===== config.mk =====
export PLATFORM = asap7
export DESIGN_NAME = ldw_alu
export DESIGN_NICKNAME = d
export VERILOG_FILES = /design/src/rtl/ldw_pkg.sv /design/src/rtl/ldw_alu_shifter.sv /design/src/rtl/ldw_alu.sv
export SDC_FILE = /design/constraint.sdc
export NUM_CORES = 1
export LEC_CHECK = 0
export BUFFER_PORTS_ARGS = -buffer_cell BUFx4_ASAP7_75t_R
export CORE_MARGIN = 1
export CORE_UTILIZATION = 40
export CORNER = WC
export DETAILED_ROUTE_END_ITERATION = 8
export GPL_ROUTABILITY_DRIVEN = 0
export PLACE_DENSITY = 0.58
export SETUP_SLACK_MARGIN = 30.0
export SYNTH_ARGS = -nofsm -noshare
export SYNTH_HDL_FRONTEND = slang
export SYNTH_SLANG_ARGS = --single-unit
export TNS_END_PERCENT = 50

===== constraint.sdc =====
# times in ps, capacitances in fF
create_clock -name clk -period 900 [get_ports clk]
set_clock_uncertainty 10 [all_clocks]
set_input_delay 45 -clock clk [delete_from_list [all_inputs] [get_ports clk]]
set_output_delay 45 -clock clk [all_outputs]
set_load 3 [all_outputs]

===== src/rtl/ldw_pkg.sv =====
// Shared definitions for the ldw ALU: op codes and the op[1:0] class decode.
package ldw_pkg;

   localparam logic [3:0] ALU_ADD = 4'b0000;
   localparam logic [3:0] ALU_SUB = 4'b0100;
   localparam logic [3:0] ALU_AND = 4'b0001;
   localparam logic [3:0] ALU_OR  = 4'b0101;
   localparam logic [3:0] ALU_XOR = 4'b0010;
   localparam logic [3:0] ALU_LUI = 4'b0110;
   localparam logic [3:0] ALU_SLL = 4'b0011;
   localparam logic [3:0] ALU_SRL = 4'b0111;
   localparam logic [3:0] ALU_SRA = 4'b1111;

   // Operation class selected by op[1:0]; op[2] picks the variant within a class.
   typedef enum logic [1:0] {
      CLS_ARITH = 2'b00,  // ADD / SUB
      CLS_LOGIC = 2'b01,  // AND / OR
      CLS_XLUI  = 2'b10,  // XOR / LUI
      CLS_SHIFT = 2'b11   // SLL / SRL / SRA
   } alu_cls_e;

   function automatic alu_cls_e op_class(input logic [1:0] op_lo);
      return alu_cls_e'(op_lo);
   endfunction

endpackage


===== src/rtl/ldw_alu_shifter.sv =====
// Combinational barrel shifter: SLL, SRL and SRA of b by a 5-bit amount.
// sel is op[3:2]: 01 -> SRL, 11 -> SRA, 00/10 -> SLL.
module ldw_alu_shifter
   import ldw_pkg::*;
#(
   parameter int WIDTH = 32
) (
   input  logic [WIDTH-1:0] b,
   input  logic [4:0]       shamt,
   input  logic [1:0]       sel,
   output logic [WIDTH-1:0] y
);

   // Select the shift direction and fill from op[3:2].
   always_comb begin
      y = b << shamt;
      unique case (sel)
         2'b01:   y = b >> shamt;
         2'b11:   y = WIDTH'($signed(b) >>> shamt);
         default: y = b << shamt;
      endcase
   end

endmodule


===== src/rtl/ldw_alu.sv =====
// 32-bit ALU for the EXE stage: shared add/sub adder, logic ops, LUI and
// shifts, with the result, zero and overflow flags registered together.
module ldw_alu
   import ldw_pkg::*;
#(
   parameter int WIDTH = 32
) (
   input  logic             clk,
   input  logic             rst,
   input  logic [WIDTH-1:0] a,
   input  logic [WIDTH-1:0] b,
   input  logic [3:0]       op,
   output logic [WIDTH-1:0] r,
   output logic             z,
   output logic             v
);

   logic [WIDTH-1:0] r_d, r_q;
   logic             z_d, z_q;
   logic             v_d, v_q;

   logic             sub;
   logic [WIDTH-1:0] b_eff;
   logic [WIDTH-1:0] sum;
   logic             ovf;
   logic [WIDTH-1:0] shift_y;
   alu_cls_e         cls;

   ldw_alu_shifter #(
      .WIDTH (WIDTH)
   ) u_shifter (
      .b     (b),
      .shamt (a[4:0]),
      .sel   (op[3:2]),
      .y     (shift_y)
   );

   // Single adder: SUB inverts b and injects a carry-in of one.
   // Overflow reduces to one test on a and the effective b for both ops.
   always_comb begin
      sub   = op[2];
      b_eff = sub ? ~b : b;
      sum   = a + b_eff + {{(WIDTH-1){1'b0}}, sub};
      ovf   = (a[WIDTH-1] == b_eff[WIDTH-1]) && (sum[WIDTH-1] != a[WIDTH-1]);
   end

   // Result mux, zero flag and overflow gating; every op code is defined.
   always_comb begin
      cls = op_class(op[1:0]);
      r_d = '0;
      v_d = 1'b0;
      unique case (cls)
         CLS_ARITH: begin
            r_d = sum;
            v_d = ovf;
         end
         CLS_LOGIC: r_d = op[2] ? (a | b) : (a & b);
         CLS_XLUI:  r_d = op[2] ? {b[15:0], 16'h0000} : (a ^ b);
         CLS_SHIFT: r_d = shift_y;
         default:   r_d = '0;
      endcase
      z_d = (r_d == '0);
   end

   // Output registers; reset overrides the computed result.
   always_ff @(posedge clk) begin
      if (rst) begin
         r_q <= '0;
         z_q <= 1'b1;
         v_q <= 1'b0;
      end else begin
         r_q <= r_d;
         z_q <= z_d;
         v_q <= v_d;
      end
   end

   assign r = r_q;
   assign z = z_q;
   assign v = v_q;

endmodule


======== Yosys cells after proc, flatten, opt, wreduce, memory -nomap -nowiden ========
Cells that the tools add are included.
Widths: inputs -> output; s select.
operators by class
  add/sub/neg operators ................... 2
  equality and inequality tests ........... 7
  shifts and indexed selects .............. 3
  mux-type cells .......................... 5
  bitwise gates (word level) .............. 5
  reduce and logical (&&, ||, !) cells .... 4
operators with widths
  operator            count
  $pmux 32 s4         1
  $mux 32             3
  $pmux 32 s2         1
  $add 32x1->32       1
  $add 32x32->32      1
  $and 32x32->32      1
  $logic_not 32->1    1
  $not 32->32         1
  $or 32x32->32       1
  $shl 32x5->32       1
  $shr 32x5->32       1
  $sshr 32x5->32      1
  $xor 32x32->32      1
  $eq 2x2->1 const B  3
  $eq 2x1->1 const B  2
  $logic_not 2->1     1
  $reduce_or 2->1     1
  $eq 1x1->1          1
  $logic_and 1x1->1   1
  $ne 1x1->1          1
  $not 1->1           1
word-level totals
  register bits after elaboration ......... 34
  input port bits ......................... 70
  output and inout port bits .............. 34
  logic and storage cells ................. 29

======== Logic depth before layout (Yosys ltp) ========
Gate-level depths: netlist of run 1.
  word-level depth ........................ 6
  gate-level depth with buffers ........... 23
  mapped depth without buffers ............ 16

======== Cells and area by module ========
Synthesis of run 1 repeated with hierarchy kept, for this count alone.
second synthesis, totals
  cells, all modules ...................... 1540
  area, all modules ....................... 167.889 µm²
modules (own cells, without submodules)
  module           times used  cells each  area an instance (µm²)  sequential area each (µm²)
  ldw_alu          1           903         102.672                 9.914
  ldw_alu_shifter  1           637         65.216                  0.000

======== Worst setup path before layout of run 1 ========
OpenSTA, ideal clock, no wires.
  path type ............................... in2reg
  start ................................... input op[2]
  end ..................................... register z_q, in the netlist z
  setup time .............................. 28.7 ps
  arrival time ............................ 993.2 ps
  required time ........................... 861.3 ps
  path slack .............................. -131.9 ps
  stages .................................. 23
  buffers on the path ..................... 8
  cell sequence ........................... BUFx6f > BUFx12f > BUFx12f > BUFx12f > BUFx6f > BUFx4f > BUFx3 > BUFx3 > NAND2x1 > AND2x2 > FAx1 > OA21x2 > OA22x2 > OA31x2 > AO211x2 > AO221x1 > AOI211x1 > AOI211x1 > OA211x2 > AND5x1 > AND5x1 > AND5x1 > AO31x2
between the ends
  word-level cells in the longest chain between the ends .. 5
  elaborated cells on any way between the ends .. 10
  those cells by class .................... add/sub: 2; eq/ne: 2; mux: 5; reduce/logical: 1
RTL lines
  element                 RTL line       text
  start: declaration      ldw_alu.sv:12  input logic [3:0] op,
  $mux 32                 ldw_alu.sv:42  b_eff = sub ? ~b : b;
  $add 32x32->32          ldw_alu.sv:43  sum = a + b_eff + {{(WIDTH-1){1'b0}}, sub};
  $add 32x1->32           ldw_alu.sv:43
  $pmux 32 s4 *           ldw_alu.sv:52  unique case (cls)
  $logic_not 32->1 *      ldw_alu.sv:62  z_d = (r_d == '0);
  end signal: assignment  ldw_alu.sv:73  z_q <= z_d;
  end: declaration        ldw_alu.sv:19  logic z_d, z_q;
Mark *: on every way between the ends. The rest lies on a longest branch, timed or not.
A chain may end at the register's enable or synchronous reset.

======== Final worst setup path of run 1 ========
  start ................................... input a[0]
  end ..................................... register z_q, in the netlist z
between the ends
  word-level cells in the longest chain between the ends .. 4
  elaborated cells on any way between the ends .. 13
  those cells by class .................... add/sub: 2; shift: 3; mux: 4; bitwise: 3; reduce/logical: 1
RTL lines
  element                                 RTL line       text
  start: declaration                      ldw_alu.sv:10  input logic [WIDTH-1:0] a,
  $add 32x32->32 (tied with other cells)  ldw_alu.sv:43
  $add 32x1->32 (tied with other cells)   ldw_alu.sv:43
  $pmux 32 s4 *                           ldw_alu.sv:52
  $logic_not 32->1 *                      ldw_alu.sv:62
Marks and branches as above.

==> results.md, run 1 <==
* Power Dens Cells at 1600 mW/mm2
* Final min period at 778 ps
* Synth top area share at 0.102
* Root Driver: BUFx4
* First-pass GRT wire length at 8.53 mm
* Syn Area/Cell at 0.108 um2
* Synth Flop Type: DFFHQNx1
* DR DRC count at 0
* Length of routed wiring on M2 at 2.12 mm
* Remaining global-route overflow at 0
* CTS buffer count at 5
* Unrepaired setup endpoints after global routing: no
* Post-CTS Setup Inserts at 0
* Element type at the critical path end: register
* Critical Path AT at 825 ps
* FF+latch count, synth at 34
* Syn Nets at 1,658
* Largest family of logic cells by synthesized area: compound AO/OA/AOI/OAI gates
* Max_slew headroom at 0.178
* Largest net degree at the start of global routing at 82
* Vias per inst at 9.41
* Share of layout cells above drive strength 1 at 0.486
* Total wire length at 6.09 mm
* IO Count at 104
* GRT Total Usage at 0.136
* CTS Buffer Depth at 2
* Detail Route Antenna Nets at 0
* Hold_buf cts at 0
* Simple-gate share of the synthesized area at 0.254
* Area leader, netlist: OA211x2
* Synth unique cells at 49
* # resized after CTS at 0
* Die X at 22.7 um
* CP required at 947 ps
* Area fraction in compound gates after synthesis at 0.455
* Sequential-to-total area share from yosys stat at 0.0580
* Synth top cells by count: OA211x2 (150), OA21x2 (143), AO21x1 (137)
* Crit-path max FO at 81
* # rows at 76
* Cell family with most CP delay: simple AND/OR/NAND/NOR gates
* Synth warnings at 1
* F_max at 1290 MHz
* Syn Std Cell Area at 171 um2
* Setup crit start kind: primary input
* Syn Inst Count at 1,587
* Worst slew pin tran at 263 ps
* Post-route design area at 177 um2
* Max-cap violations at 0
* DR iter-0 viols at 598
* Layout area overhead at 3.51%
* PortBufs at 103
* Post-DP HPWL at 4.87 mm
* Outcome: complete, no violations
* CTS clock-pin slew for the worst setup and hold paths at 29 ps
* Routed vias at 16,300
* Final worst path period share at 0.865
* Final hold vios at 0
* Post-synthesis xor/xnor area fraction at 0.103
* Cell area after placement at 176 um2
* CP max stage delay at 98 ps
* M4 WL post-DR at 863 um
* Buf/Inv on CP at 2
* CTS tree: built
* Most common cell in the netlist: OA211x2
* # setup viols final at 0
* Vias in the first global route at 13,600
* Final Util at 0.418
* Peak supply drop at 841 uV
* # clock sinks at 34
* NumNets Final at 1,648
* Total core area at 423 um2
* Synth area leaders: OA211x2 (10%), OA21x2 (8.5%), AO21x1 (7.0%)
* Ant diodes at 0
* WS Path Type: in -> reg
* Share of synthesized registers carrying an async set or reset at 0
* Crit path max-delay cell type: AND2x2
* Worst min path class: in -> reg
* WL per Instance at 3.52 um
* Adder-Cell Fraction of Synth Area at 0.0265
* WL M3 at 2.90 mm
* CP most frequent cell: AND5x1
* Initial Utilization at 0.404
* Drt pass-1 iters at 4
* Max-slew violations at 0
* Die area at 514 um2
* Die Height at 22.7 um
* Leakage at 1.94 uW
* H-Tree Depth at 2
* CP Cell Sequence: BUFx4 > BUFx6f > AND2x2 > AOI22x1 > AO32x1 > AND3x1 > AO221x1 > AOI211x1 > AND5x1 > AND5x1 > AND5x1 > AND5x2 > AO31x2
==> layout by cell type (no fill, tap or decap), drive strengths merged, types with 36 or more instances in the layout <==
| master | n |
|---|---|
| OA211 | 150 |
| BUF | 147 |
| OA21 | 143 |
| AO21 | 137 |
| NAND2 | 115 |
| INV | 106 |
| AND2 | 97 |
| NOR2 | 74 |
| OR3 | 72 |
| XNOR2 | 57 |
| XOR2 | 53 |
| AND3 | 45 |
| OR2 | 43 |
| AO221 | 39 |
| AOI21 | 36 |
==> cells by family after synthesis <==
kind of cell             after synthesis
AO/OA/AOI/OAI                        665
AND/OR/NAND/NOR                      481
buffers and inverters                263
XOR/XNOR                             110
adder cells (fa/ha/maj)               34
flip-flops                            34
==> area by class of cell <==
class / instances / area, um2
Tap cell: 152 / 4.43
Fill cell: 2212 / 246
Timing Repair Buffer: 140 / 13.7
Inverter: 106 / 4.74
Clock buffer: 7 / 0.656
Sequential cell: 34 / 9.91
Multi-Input combinational cell: 1290 / 144
==> final timing paths <==
kind,from,endpoint,slack (ps),cells after the start
setup / recovery,a[0],z,122,13
hold / removal,a[31],v,40,4
==> metal layers <==
metal  vias up  part of all wire  GRT usage
M3        1511              0.48      0.276
M7           -                 0          0
M6           0           0.00049          0
M2        8821              0.35      0.311
M1        5761                 -          -
M4         171              0.14     0.0436
M5           4             0.033     0.0304
==> report_power, final <==
group	switching, uW	internal (uW)
Sequential	0.910	40.5
Combinational	115	105
Clock	10.1	9.51
==> through the flow <==
| stage | total power (uW) | instances | TNS [ps] | hold slack, ps | setup WS [ps] |
|---|---|---|---|---|---|
| global placement | 261 | 1722 | 0 | 125 | 61.4 |
| finish | 283 | 1729 | 0 | 40.4 | 122 |
| floorplan | 225 | 1587 | -82.8 | 69.3 | -62.6 |
| global route | 291 | 1729 | 0 | 39.6 | 123 |
| detailed placement | 261 | 1722 | 0 | 127 | 56.8 |
| CTS | 280 | 1729 | 0 | 39.1 | 145 |
==> state kept, by name, summed over array words and instances, names as in the netlist <==
signal	count
z	1
r	32
v	1
Note: power is estimated with default switching activity, not from simulation.
==> run 2, diff against run 1 <==
--- a/config.mk
+++ b/config.mk
@@ -11,7 +11,6 @@
 export CORNER = WC
 export DETAILED_ROUTE_END_ITERATION = 8
 export GPL_ROUTABILITY_DRIVEN = 0
-export PLACE_DENSITY = 0.58
 export SETUP_SLACK_MARGIN = 30.0
 export SYNTH_ARGS = -nofsm -noshare
 export SYNTH_HDL_FRONTEND = slang
==> run 2 against run 1 <==
Power up 1.3%. Non-clock buffer count up 4. Fmax about the same. Wire length down 0.85%. First-iteration DRC count down 24%. Highest routed layer unchanged. Largest power group unchanged. Setup slack worse by 0.099 ps.
==> results.md, run 2 (synthesis results as in run 1) <==
* Peak supply drop at 1030 uV (was 841 uV)
* First-pass GRT wire length at 8.56 mm (was 8.53 mm)
* Most common cell after layout, fill and taps aside: OA211x2 (unchanged)
* Unrepaired setup endpoints after global routing: no (unchanged)
* Drt pass-1 iters at 4 (unchanged)
* PortBufs at 103 (unchanged)
* H-Tree Depth at 2 (unchanged)
* Leakage at 1.96 uW (was 1.94 uW)
* CTS Buffer Depth at 2 (unchanged)
* Max-slew violations at 0 (unchanged)
* Die Height at 22.7 um (unchanged)
* M4 WL post-DR at 850 um (was 863 um)
* Element type at the critical path end: register (unchanged)
* # setup viols final at 0 (unchanged)
* Final hold vios at 0 (unchanged)
* Worst min path class: in -> reg (unchanged)
* Setup_tns at 0 ps (unchanged)
* DR iter-0 viols at 454 (was 598)
* CP max stage delay at 63 ps (was 98 ps)
* # resized after CTS at 0 (unchanged)
* Buf/Inv on CP at 3 (was 2)
* Layout area overhead at 4.01% (was 3.51%)
* Max_slew headroom at 0.0359 (was 0.178)
* Hold_buf cts at 0 (unchanged)
* Post-CTS Setup Inserts at 0 (unchanged)
* Share of layout cells above drive strength 1 at 0.487 (was 0.486)
* Max-cap violations at 0 (unchanged)
* DR top layer: M6 (unchanged)
* Worst Setup SP: b[1] (was a[0])
* NumNets Final at 1,652 (was 1,648)
* Worst Slack Setup Final at 122 ps (about the same)
* Critical Path AT at 825 ps (about the same)
* Routed vias at 16,400 (was 16,300)
* CTS tree: built (unchanged)
* Initial Utilization at 0.404 (unchanged)
* Hold Crit Start: a[31] (unchanged)
* Place WS at 45.6 ps (was 56.8 ps)
* Power Dens Cells at 1610 mW/mm2 (was 1600 mW/mm2)
* Final worst path period share at 0.865 (about the same)
* WS Path Type: in -> reg (unchanged)
* CP required at 946 ps (was 947 ps)
* Length of routed wiring on M2 at 2.08 mm (was 2.12 mm)
* WL M3 at 2.89 mm (was 2.90 mm)
* Largest register FFs at 32 (unchanged)
* DR DRC count at 0 (unchanged)
* Die X at 22.7 um (unchanged)
* CP most frequent cell: OA211x2 (was AND5x1)
* Crit-path max FO at 7 (was 81)
* Number of fill cells at 2,269 (was 2,212)
* Worst slew pin tran at 309 ps (was 263 ps)
* Final min period at 778 ps (about the same)
* # rows at 76 (unchanged)
* CTS buffer count at 5 (unchanged)
* Root Driver: BUFx4 (unchanged)
* Post-DP HPWL at 4.85 mm (was 4.87 mm)
* Crit path max-delay cell type: AND5x2 (was AND2x2)
* IO Count at 104 (unchanged)
* Detail Route Antenna Nets at 0 (unchanged)
* WL per Instance at 3.48 um (was 3.52 um)
* F_max at 1290 MHz (about the same)
* Cell family with most CP delay: compound AO/OA/AOI/OAI gates (was simple AND/OR/NAND/NOR gates)
* Ant diodes at 0 (unchanged)
* Total wire length at 6.04 mm (was 6.09 mm)
* Total core area at 423 um2 (unchanged)
* Vias per inst at 9.43 (was 9.41)
* Leading cell types in the layout, fill and taps excluded: OA211x2 (150), OA21x2 (143), AO21x1 (137), NAND2x1 (112), BUFx4 (106) (unchanged)
* CTS clock-pin slew for the worst setup and hold paths at 29 ps (about the same)
* Total Power at 287 uW (was 283 uW)
* # clock sinks at 34 (unchanged)
* CP Cell Sequence: BUFx4 > INVx1 > NAND2x2 > AND2x4 > FAx1 > BUFx2 > OA22x2 > OA31x2 > AO211x2 > AOI21x1 > OA211x2 > OA211x2 > OA211x2 > XOR2x2 > OA31x2 > AND5x2 > AO31x2 (was BUFx4 > BUFx6f > AND2x2 > AOI22x1 > AO32x1 > AND3x1 > AO221x1 > AOI211x1 > AND5x1 > AND5x1 > AND5x1 > AND5x2 > AO31x2)
* Outcome: complete, no violations (unchanged)
* Vias in the first global route at 13,900 (was 13,600)
* Largest net degree at the start of global routing at 90 (was 82)
* GRT Total Usage at 0.136 (about the same)
* Setup crit start kind: primary input (unchanged)
* Die area at 514 um2 (unchanged)
* Remaining global-route overflow at 0 (unchanged)
[run 2: cell count changes in the layout (fill, tap and decap cells not counted), sizes merged]
cell | previous run | this run
BUF | 147 | 152
[run 2: per-layer routing]
layer | GRT usage | up-vias
M4 | 0.0416 | 181
M2 | 0.309 | 8890
M5 | 0.0331 | 2
M3 | 0.275 | 1510
M1 | - | 5769
M6 | 0 | 0
M7 | 0 | -
[run 2: report_power, final]
group | switching (uW) | leakage, uW | internal, uW
sequential | 0.944 | 0.0953 | 40.5
clock | 10.4 | 0.0139 | 12.5
combinational | 115 | 1.85 | 106
total | 126 | 1.96 | 159
[run 2: stage by stage]
stage / hold slack (ps) / utilization / cell area, um2 / cells
finish: 39.7 / 0.420 / 178 / 1734
floorplan: 69.3 / - / 172 / 1587
CTS: 37.5 / 0.420 / 178 / 1734
detailed placement: 126 / 0.418 / 177 / 1726
global placement: 124 / 0.418 / 177 / 1726
global route: 38.2 / 0.420 / 178 / 1734
[run 2: worst min-delay path, stage by stage]
cell and delay (ps):
BUFx4 34, NOR2x1 17, AO21x1 29, AND3x1 23
[run 2: final timing paths]
| check | slack [ps] | end | cells past startpoint |
|---|---|---|---|
| worst max-delay path | 122 | z | 17 |
| worst min-delay path | 40 | v | 4 |
[run 2: final cells by class]
type | count | area [um2] | area share
Tap cell | 152 | 4.43 | 0.0249
Sequential cell | 34 | 9.91 | 0.0557
Timing Repair Buffer | 144 | 14.3 | 0.0806
Multi-Input combinational cell | 1290 | 144 | 0.807
Inverter | 106 | 4.74 | 0.0266
Clock buffer | 8 | 0.860 | 0.00483
